<file path="config.mk">
export PLATFORM = ihp-sg13g2
export DESIGN_NAME = spi_slave_regfile
export DESIGN_NICKNAME = d
export VERILOG_FILES = /design/src/rtl/spi_rf_pkg.sv /design/src/rtl/spi_rf_ldb_edge.sv /design/src/rtl/spi_slave_regfile.sv
export SDC_FILE = /design/constraint.sdc
export NUM_CORES = 1
export LEC_CHECK = 0
export BUFFER_PORTS_ARGS = -buffer_cell sg13g2_buf_2
export CAP_MARGIN = 10
export CORE_ASPECT_RATIO = 0.7
export CORE_MARGIN = 35
export CORE_UTILIZATION = 58
export CTS_CLUSTER_SIZE = 4
export DETAILED_ROUTE_END_ITERATION = 12
export GPL_ROUTABILITY_DRIVEN = 0
export HOLD_SLACK_MARGIN = 0.02
export PLACE_DENSITY = 0.9
export RECOVER_POWER = 25
export SLEW_MARGIN = 0
export SYNTH_ARGS = -nofsm -noshare
export SYNTH_HDL_FRONTEND = slang
export SYNTH_HIERARCHICAL = 1
export SYNTH_SLANG_ARGS = --single-unit
export TNS_END_PERCENT = 50
</file>
<file path="constraint.sdc">
create_clock -name spi_clk -period 2 [get_ports spi_clk]
set_input_delay 0.2 -clock spi_clk [delete_from_list [all_inputs] [get_ports spi_clk]]
set_output_delay 0.2 -clock spi_clk [all_outputs]
set_load 0.02 [all_outputs]
</file>
<file path="src/rtl/spi_rf_pkg.sv">
// Shared frame geometry helpers and frame-state encoding for the SPI slave register file.
package spi_rf_pkg;

  typedef enum logic [1:0] {
    IDLE,
    ADDR,
    DATA,
    BURST
  } frame_state_e;

  localparam int DEF_ADDR_W = 4;
  localparam int DEF_DATA_W = 11;
  localparam int DATA_LSB   = 0;

  function automatic int frame_w(input int addr_w, input int data_w);
    return 1 + addr_w + data_w;
  endfunction

  function automatic int rw_bit(input int addr_w, input int data_w);
    return frame_w(addr_w, data_w) - 1;
  endfunction

  function automatic int addr_lsb(input int data_w);
    return data_w;
  endfunction

  localparam int DEF_FRAME_W = 1 + DEF_ADDR_W + DEF_DATA_W;

endpackage

</file>
<file path="src/rtl/spi_rf_ldb_edge.sv">
// Synchronises the asynchronous active-low load strobe and emits a one-cycle pulse on its falling edge.
module spi_rf_ldb_edge #(
  parameter int LDB_SYNC = 2
) (
  input  logic clk_i,
  input  logic rst_ni,
  input  logic ldb_i,
  output logic ld_pulse_o
);

  logic ldb_s;
  logic prev_q;

  if (LDB_SYNC > 0) begin : g_sync
    logic [LDB_SYNC-1:0] sync_q;

    always_ff @(posedge clk_i or negedge rst_ni) begin
      if (!rst_ni) begin
        sync_q <= '1;
      end else begin
        sync_q[0] <= ldb_i;
        for (int i = 1; i < LDB_SYNC; i++) begin
          sync_q[i] <= sync_q[i-1];
        end
      end
    end

    assign ldb_s = sync_q[LDB_SYNC-1];
  end else begin : g_nosync
    assign ldb_s = ldb_i;
  end

  // A strobe held low fires once: prev_q follows the level so only the transition counts.
  always_ff @(posedge clk_i or negedge rst_ni) begin
    if (!rst_ni) begin
      prev_q <= 1'b1;
    end else begin
      prev_q <= ldb_s;
    end
  end

  assign ld_pulse_o = prev_q & ~ldb_s;

endmodule

</file>
<file path="src/rtl/spi_slave_regfile.sv">
// SPI slave register file: per-channel writes, burst reads with auto-increment, and an
// all-channel sensor snapshot triggered by the load strobe.
module spi_slave_regfile
  import spi_rf_pkg::*;
#(
  parameter int NUM_CH   = 16,
  parameter int DATA_W   = DEF_DATA_W,
  parameter int ADDR_W   = DEF_ADDR_W,
  parameter int LDB_SYNC = 2,
  parameter int BURST_EN = 1
) (
  input  logic                     spi_clk,
  input  logic                     rst_n,
  input  logic                     csb,
  input  logic                     mosi,
  output logic                     miso,
  output logic                     miso_oe,
  input  logic                     ldb,
  input  logic [NUM_CH*DATA_W-1:0] sensor_data,
  output logic                     ld_done,
  output logic                     busy,
  output logic [7:0]               frame_err_cnt
);

  localparam int FRAME_W = frame_w(ADDR_W, DATA_W);
  localparam int RW_BIT  = rw_bit(ADDR_W, DATA_W);
  localparam int CNT_W   = $clog2(FRAME_W + 1);

  frame_state_e      state_q;
  logic [CNT_W-1:0]  cnt_q;
  logic [FRAME_W-2:0] sr_q;
  logic [ADDR_W-1:0] addr_q;
  logic              rw_q;
  logic [DATA_W-1:0] sh_q;
  logic              oe_q;
  logic [7:0]        err_q;
  logic              ld_done_q;
  logic [DATA_W-1:0] rf_q [NUM_CH];

  logic [FRAME_W-1:0] frame_d;
  logic [ADDR_W-1:0]  addr_inc_d;
  logic [ADDR_W-1:0]  rd_sel_d;
  logic [DATA_W-1:0]  rd_word_d;
  logic               wr_commit_d;
  logic               ld_pulse;

  spi_rf_ldb_edge #(
    .LDB_SYNC(LDB_SYNC)
  ) u_ldb_edge (
    .clk_i     (spi_clk),
    .rst_ni    (rst_n),
    .ldb_i     (ldb),
    .ld_pulse_o(ld_pulse)
  );

  // frame_d is the frame as it stands including the bit being sampled this edge.
  assign frame_d    = {sr_q, mosi};
  assign addr_inc_d = (addr_q == ADDR_W'(NUM_CH - 1)) ? '0 : addr_q + 1'b1;
  assign rd_sel_d   = (state_q == ADDR) ? frame_d[ADDR_W-1:0] : addr_inc_d;
  assign wr_commit_d = !csb && (state_q == DATA) && !frame_d[RW_BIT]
                       && (cnt_q == CNT_W'(FRAME_W - 1));

  always_comb begin
    rd_word_d = '0;
    for (int i = 0; i < NUM_CH; i++) begin
      if (rd_sel_d == ADDR_W'(i)) rd_word_d = rf_q[i];
    end
  end

  // Snapshot has priority over a same-cycle write commit; out-of-range writes match no entry.
  always_ff @(posedge spi_clk or negedge rst_n) begin
    if (!rst_n) begin
      for (int i = 0; i < NUM_CH; i++) rf_q[i] <= '0;
    end else if (ld_pulse) begin
      for (int i = 0; i < NUM_CH; i++) rf_q[i] <= sensor_data[i*DATA_W +: DATA_W];
    end else if (wr_commit_d) begin
      for (int i = 0; i < NUM_CH; i++) begin
        if (addr_q == ADDR_W'(i)) rf_q[i] <= frame_d[DATA_LSB +: DATA_W];
      end
    end
  end

  always_ff @(posedge spi_clk or negedge rst_n) begin
    if (!rst_n) begin
      state_q   <= IDLE;
      cnt_q     <= '0;
      sr_q      <= '0;
      addr_q    <= '0;
      rw_q      <= 1'b0;
      sh_q      <= '0;
      oe_q      <= 1'b0;
      err_q     <= '0;
      ld_done_q <= 1'b0;
    end else begin
      ld_done_q <= ld_pulse;
      if (csb) begin
        // A frame that never reached its last bit is an abort; completed bursts are not.
        if (state_q != IDLE && state_q != BURST && cnt_q != CNT_W'(FRAME_W) && err_q != 8'hFF) begin
          err_q <= err_q + 1'b1;
        end
        state_q <= IDLE;
        cnt_q   <= '0;
        oe_q    <= 1'b0;
        sh_q    <= '0;
      end else begin
        sr_q <= frame_d[FRAME_W-2:0];
        sh_q <= {sh_q[DATA_W-2:0], 1'b0};
        unique case (state_q)
          IDLE: begin
            state_q <= ADDR;
            cnt_q   <= CNT_W'(1);
          end
          ADDR: begin
            cnt_q <= cnt_q + 1'b1;
            if (cnt_q == CNT_W'(ADDR_W)) begin
              state_q <= DATA;
              rw_q    <= frame_d[ADDR_W];
              addr_q  <= frame_d[ADDR_W-1:0];
              if (frame_d[ADDR_W]) begin
                sh_q <= rd_word_d;
                oe_q <= 1'b1;
              end
            end
          end
          DATA: begin
            if (cnt_q == CNT_W'(FRAME_W - 1)) begin
              if (rw_q && BURST_EN != 0) begin
                state_q <= BURST;
                cnt_q   <= CNT_W'(ADDR_W + 1);
                addr_q  <= addr_inc_d;
                sh_q    <= rd_word_d;
              end else begin
                cnt_q <= CNT_W'(FRAME_W);
                oe_q  <= 1'b0;
              end
            end else if (cnt_q != CNT_W'(FRAME_W)) begin
              cnt_q <= cnt_q + 1'b1;
            end
          end
          BURST: begin
            // The counter loops over the data slots so each pass streams one channel.
            if (cnt_q == CNT_W'(FRAME_W - 1)) begin
              cnt_q  <= CNT_W'(ADDR_W + 1);
              addr_q <= addr_inc_d;
              sh_q   <= rd_word_d;
            end else begin
              cnt_q <= cnt_q + 1'b1;
            end
          end
          default: state_q <= IDLE;
        endcase
      end
    end
  end

  assign miso          = oe_q & sh_q[DATA_W-1];
  assign miso_oe       = oe_q;
  assign busy          = (state_q != IDLE);
  assign ld_done       = ld_done_q;
  assign frame_err_cnt = err_q;

endmodule

</file>
* After elaboration in Yosys (flattened, before gate mapping)
Cells that the tools add are included.
Cells by class: add/subtract/negate cells 3, multiplexer cells 65, equality and inequality tests 48, bitwise gates (word level) 4, reduce and logical (&&, ||, !) cells 53
Operators with widths (count):
- 11-bit 2-to-1 mux | 38
- 176-bit 2-to-1 mux | 2
- 4-bit equality test, second input constant | 16
- 2-bit nonzero test | 18
- 2-bit AND reduction | 17
- 11-bit case mux with 3 select lines | 1
- 4-bit by 3-bit equality test with 1-bit output, second input constant | 8
- 5-bit 2-to-1 mux | 5
- 4-bit 2-to-1 mux | 6
- 5-bit case mux with 4 select lines | 1
- 4-bit by 2-bit equality test with 1-bit output, second input constant | 4
- 4-bit case mux with 3 select lines | 1
- 3-bit != test, second input constant | 3
- 8-bit by 1-bit adder with 8-bit output, second input constant | 1
- 4-bit by 1-bit equality test with 1-bit output, second input constant | 2
- 4-bit logical NOT | 2
- 2-bit 2-to-1 mux | 4
- 8-bit != test, second input constant | 1
- 1-bit logical AND | 6
- 2-bit != test, second input constant | 3
- 3-bit by 2-bit != test with 1-bit output, second input constant | 2
- 2-bit case mux with 3 select lines | 1
- 6-bit AND reduction | 1
- 3-bit nonzero test | 2
- other kinds (19) | 28
Storage, ports and cells: word-level logic and storage cells 200, output and inout port bits 12, register bits 227

* Longest topological paths before layout
depth after elaboration 24, depth in mapped cells 12

* Hierarchy
The synthesis kept the hierarchy.
By module, submodules not included:
- spi_slave_regfile | times used 1, area an instance 23544.7 sq um, cells an instance 1493
- spi_rf_ldb_edge | times used 1, area an instance 165.1 sq um, cells an instance 5

* Least setup slack after synthesis
No wires, ideal clock.
path type reg2reg, from register cnt_q[0], to register rf_q[72] in the netlist's numbering, path slack 580 ps, data required time 1874 ps, library setup time 126 ps, data arrival time 1293 ps, period minus slack after synthesis 1420 ps, stages on the path, launching flop included 12, path buffers 5, cells stage by stage dfrbpq_1 > buf_16 > and3_2 > buf_8 > nand4_1 > buf_4 > buf_16 > nor4_2 > buf_8 > nor2b_2 > a21oi_2 > o21ai_1
On the way: cells in the longest elaborated chain, start to end 4
Ends and longest elaborated chain:
- start, declared | RTL line spi_slave_regfile.sv:30 | logic [CNT_W-1:0] cnt_q;
- start signal, assigned | RTL line spi_slave_regfile.sv:114 | cnt_q <= cnt_q + 1'b1;
- start signal, assigned | RTL line spi_slave_regfile.sv:129 | cnt_q <= CNT_W'(ADDR_W + 1);
- start signal, assigned | RTL line spi_slave_regfile.sv:133 | cnt_q <= CNT_W'(FRAME_W);
- 5-bit by 4-bit equality test with 1-bit output | RTL line spi_slave_regfile.sv:61 | && (cnt_q == CNT_W'(FRAME_W - 1));
- 1-bit logical AND | RTL line spi_slave_regfile.sv:61
- 2-bit nonzero test (no source line)
- 2-bit AND reduction (no source line)
- end signal, assigned by index | RTL line spi_slave_regfile.sv:78 | if (addr_q == ADDR_W'(i)) rf_q[i] <= frame_d[DATA_LSB +: DATA_W];
- end, declared | RTL line spi_slave_regfile.sv:38 | logic [DATA_W-1:0] rf_q [NUM_CH];
No other way between the ends. A chain may end at the register's enable or synchronous reset.

* Final worst setup path
from register state_q[1], to register sh_q[5]
On the way: cells in the longest elaborated chain, start to end 23
Ends and longest elaborated chain:
- start, declared | RTL line spi_slave_regfile.sv:29 | frame_state_e state_q;
- start signal, assigned | RTL line spi_slave_regfile.sv:85 | state_q <= IDLE;
- start signal, assigned | RTL line spi_slave_regfile.sv:101 | state_q <= IDLE;
- start signal, assigned | RTL line spi_slave_regfile.sv:110 | state_q <= ADDR;
- 2-bit by 1-bit equality test with 1-bit output | RTL line spi_slave_regfile.sv:59, spi_slave_regfile.sv:108
- 4-bit 2-to-1 mux | RTL line spi_slave_regfile.sv:59 | assign rd_sel_d = (state_q == ADDR) ? frame_d[ADDR_W-1:0] : addr_inc_d;
- 4-bit logical NOT | RTL line spi_slave_regfile.sv:66 | if (rd_sel_d == ADDR_W'(i)) rd_word_d = rf_q[i];
- 11-bit 2-to-1 mux (16 in series) | RTL line spi_slave_regfile.sv:66
- 11-bit 2-to-1 mux (on tied branches) | RTL line spi_slave_regfile.sv:127, spi_slave_regfile.sv:119
- 11-bit 2-to-1 mux (on tied branches) | RTL line spi_slave_regfile.sv:126, spi_slave_regfile.sv:115
- 11-bit case mux with 3 select lines * | RTL line spi_slave_regfile.sv:108 | unique case (state_q)
- 11-bit 2-to-1 mux * | RTL line spi_slave_regfile.sv:96 | if (csb) begin
- end signal, assigned | RTL line spi_slave_regfile.sv:107 | sh_q <= {sh_q[DATA_W-2:0], 1'b0};
- end signal, assigned | RTL line spi_slave_regfile.sv:120 | sh_q <= rd_word_d;
- end signal, assigned | RTL line spi_slave_regfile.sv:131 | sh_q <= rd_word_d;
- end, declared | RTL line spi_slave_regfile.sv:34 | logic [DATA_W-1:0] sh_q;
Mark *: on every way between the ends. The rest lies on a longest branch, timed or not.

==> metrics.md <==
| Metric | Value |
|---|---|
| Status | finished, violations left |
| Failing checks | fanout limit, setup timing |
| H-tree depth | 4 |
| Finished Cell Area | 32110 sq um |
| #FFs+latches synth | 227 |
| Ant diodes | 0 |
| Distinct cell type count after synthesis | 37 |
| CP Capture Type | register |
| Max-slew violation count | 0 |
| Mean Syn Cell Area | 15.83 sq um |
| Arr. time, crit path | 2.42 ns |
| Global-route wire length before repair | 119900 um |
| GRT Max-Usage Layer | Metal2 |
| Slew HR | 80.07% |
| Non-Filler Instances | 2064 |
| Buffers on Ports | 192 |
| Iter 0 DRT Violations | 1973 |
| Root buf cell | buf_8 |
| Pwr/cell area | 544.4 nW/um^2 |
| Main synth FF type | dfrbpq_1 |
| Multiplexer area fraction after synthesis | 2.219% |
| Cells after Synth | 1498 |
| Final WL | 89020 um |
| Slack of the worst reg-to-reg path | -0.17 ns |
| CTS sink count | 227 |
| Starting Density | 59.05% |
| Routed Antenna Nets | 0 |
| Worst R2R End | sh_q[5] |
| Placed insts | 1787 |
| Peak supply drop | 12.55 mV |
| Ys Warns | 4 |
| Reg2reg start | state_q[1] |
| Crit path time final | 2.173 ns |
| XOR/XNOR Fraction of Synth Area | 0.6734% |
| Fmax | 460.2 MHz |
| Hold path endpoint | rf_q[161] |
| Main combinational cell family by area after synthesis | compound AO/OA/AOI/OAI gates |
| IO Pins | 193 |
| Layout Nets | 2239 |
| Metal3 GRT Util | 20.82% |
| FP Rows | 44 |
| Reg clk slew, reported paths | 0.02 ns |
| Drt wl/cell | 43.13 um |
| Number of global-route vias before repair | 14380 |
| Vias/cell | 7.815 |
| Post-synthesis compound-gate area fraction | 21.25% |
| Simple-Gate Fraction of Synth Area | 20.05% |
| Most common cell after layout, fill and taps aside | buf_1 |
| GR Layer Usage Metal2 | 33.97% |
| Share of cells above drive strength 1 | 17.97% |
| Max Cap Viol | 0 |
| Worst hold start | sensor_data[18] |
| Part of the cycle the worst path needs | 108.6% |
| Detailed Routing Iterations Pass 1 | 5 |
| DP Area | 25390 sq um |
| GR Util Metal4 | 3.205% |
| Syn Std Cell Area | 23710 sq um |
| Crit Path Max Fanout | 7 |
| Worst Skew | 0.01193 ns |
| Core footprint | 40160 sq um |
| Total grt overflow | 0 |
| Hold depth | 3 |
| Worst Max-Slew Pin Slew | 0.4998 ns |
| Setup WS post-layout | -0.1728 ns |
| Die area | 74540 sq um |
| Leak pwr | 0.8683 uW |
| Reg2Reg Depth | 10 |
| DR vias | 16130 |
| Max-fanout violation count | 1 |
| Mapped Nets | 1679 |
| Crit Path Class | reg2reg |
| Clock Latency Late Sink | 0.40 ns |
| CP peak stage delay | 0.32 ns |
| Top delay family on crit path | compound AO/OA/AOI/OAI gates |
| Critical Path, Cell by Cell | buf_1 -> nand3b_1 -> o21ai_1 -> buf_4 -> buf_2 -> buf_1 -> a22oi_1 -> nand3_1 -> a22oi_1 -> a221oi_1 |
| Crit path buf inv count | 4 |
| Area grow syn2layout | 35.41% |
| Sequential area share after synthesis | 46.90% |
| Num tapcells | 0 |
| DRC | 0 |
| Largest net degree at the start of global routing | 17 |
| Hold Violations, Final | 0 |
| Commonest non-fill, non-tap cells in the layout | buf_1 (243), dfrbpq_1 (227), nand2_1 (226) |
| CTS tree | done |
| Hold WC Path Type | in2reg |
| Die width | 311.7 um |
| DP HPWL | 52720 um |
| Initial antenna violation count | 0 |
| Tot GR Track Use | 14.11% |
| Worst Path Required | 2.25 ns |
| Clock buffer count from CTS | 74 |
| Die Ht | 239.2 um |
| Slowest CP cell | o21ai_1 |
| Clock tree buffer depth | 3 |
| Startpoint types | register |
| Endpoints failing setup | 10 |
## tightest hold or removal path, delay by kind of cell
family	cells	cell delay, ns
buffers and inverters	1	0.06
AND/OR/NAND/NOR	1	0.07
AO/OA/AOI/OAI	1	0.07
## layout make-up
cell class	count	area, sq um
clock buffer	81	3652
fill	1283	8047
multi-input combinational	1094	10500
timing repair buffer	640	6711
clock inverter	1	5.443
inverter	21	116.1
sequential	227	11120
## Yosys cell counts (3+ instances only)
| cell | count | share of area (%) |
|---|---|---|
| dfrbpq_1 | 227 | 47 |
| nand2_1 | 227 | 6.9 |
| o21ai_1 | 196 | 7.5 |
| a21oi_1 | 193 | 7.4 |
| nor2b_1 | 169 | 6.5 |
| a22oi_1 | 68 | 3.1 |
| buf_1 | 52 | 1.6 |
| buf_2 | 48 | 1.8 |
| buf_8 | 34 | 3.4 |
| mux2_1 | 29 | 2.2 |
| nand3_1 | 26 | 0.99 |
| a21oi_2 | 22 | 1.3 |
| nor2b_2 | 21 | 1.1 |
| inv_1 | 20 | 0.46 |
| a221oi_1 | 18 | 1.1 |
| buf_4 | 18 | 1.1 |
| a21o_1 | 15 | 0.80 |
| nor2_1 | 15 | 0.46 |
| nor3_1 | 15 | 0.57 |
| and2_1 | 12 | 0.46 |
| nand4_1 | 9 | 0.41 |
| nor3_2 | 9 | 0.62 |
| xnor2_1 | 9 | 0.55 |
| nand2b_1 | 8 | 0.31 |
| nor4_1 | 7 | 0.32 |
| or2_1 | 7 | 0.27 |
| nor4_2 | 5 | 0.46 |
| and3_1 | 3 | 0.16 |
| nand3b_1 | 3 | 0.16 |
## worst max path at each step
stage,startpoint,to,slack [ns],cells past startpoint
final,state_q[1],sh_q[5],-0.17,10
after global routing,state_q[1],sh_q[5],-0.19,10
after global placement,state_q[1],sh_q[4],0.20,8
after detailed placement,cnt_q[0],rf_q[63],0.13,9
after floorplan,cnt_q[0],rf_q[72],0.58,11
after CTS,cnt_q[0],rf_q[67],0.03,8
## sequential cells by signal, indices dropped and copies added (netlist names)
signal                    flops
cnt_q                         5
miso_oe                       1
sr_q                         15
u_ldb_edge/prev_q             1
rw_q                          1
rf_q                        176
u_ldb_edge/g_sync.sync_q      2
frame_err_cnt                 8
ld_done                       1
addr_q                        4
sh_q                         11
state_q                       2
## what timing repair did
| action | 4_1_cts | 5_1_grt |
|---|---|---|
| resized for setup | 0 | 12 |
| setup buffers | 0 | 22 |
| setup endpoints to repair | 0 | 75 |
| hold endpoints to repair | 174 | 1 |
| hold buffers | 173 | 1 |
## report_power, final
group	switching (uW)	total (uW)	internal (uW)
Clock	2250	8080	5830
Combinational	1260	2140	885
Sequential	386	7250	6870
Total	3900	17500	13600
## through the flow
| stage | utilization, % | setup slack, ns | power (uW) | TNS [ns] | hold WS (ns) |
|---|---|---|---|---|---|
| final | 79.96 | -0.1728 | 17480 | -0.8316 | 0.04450 |
| after detailed placement | 63.22 | 0.1349 | 8886 | 0 | 0.1900 |
| after global placement | 63.22 | 0.1984 | 8811 | 0 | 0.1844 |
| after CTS | 79.36 | 0.02642 | 16990 | 0 | 0.02064 |
| after global routing | 79.96 | -0.1862 | 17690 | -0.7850 | 0.02086 |
| after floorplan | - | 0.5802 | 8277 | 0 | 0.1836 |
## routing by layer
metal / vias up / wire length [um]
Metal5: - / 1198
Metal3: 2022 / 35380
Metal4: 175 / 15130
Metal1: 6478 / -
Metal2: 7456 / 37300
## cells by family (layout without fill, tap and decap cells)
| group | after synthesis | after routing |
|---|---|---|
| AO/OA/AOI/OAI | 512 | 512 |
| buffers and inverters | 177 | 743 |
| XOR/XNOR | 11 | 11 |
| AND/OR/NAND/NOR | 542 | 542 |
| flip-flops | 227 | 227 |
| multiplexers | 29 | 29 |
Power figures use the tool's default switching activity.
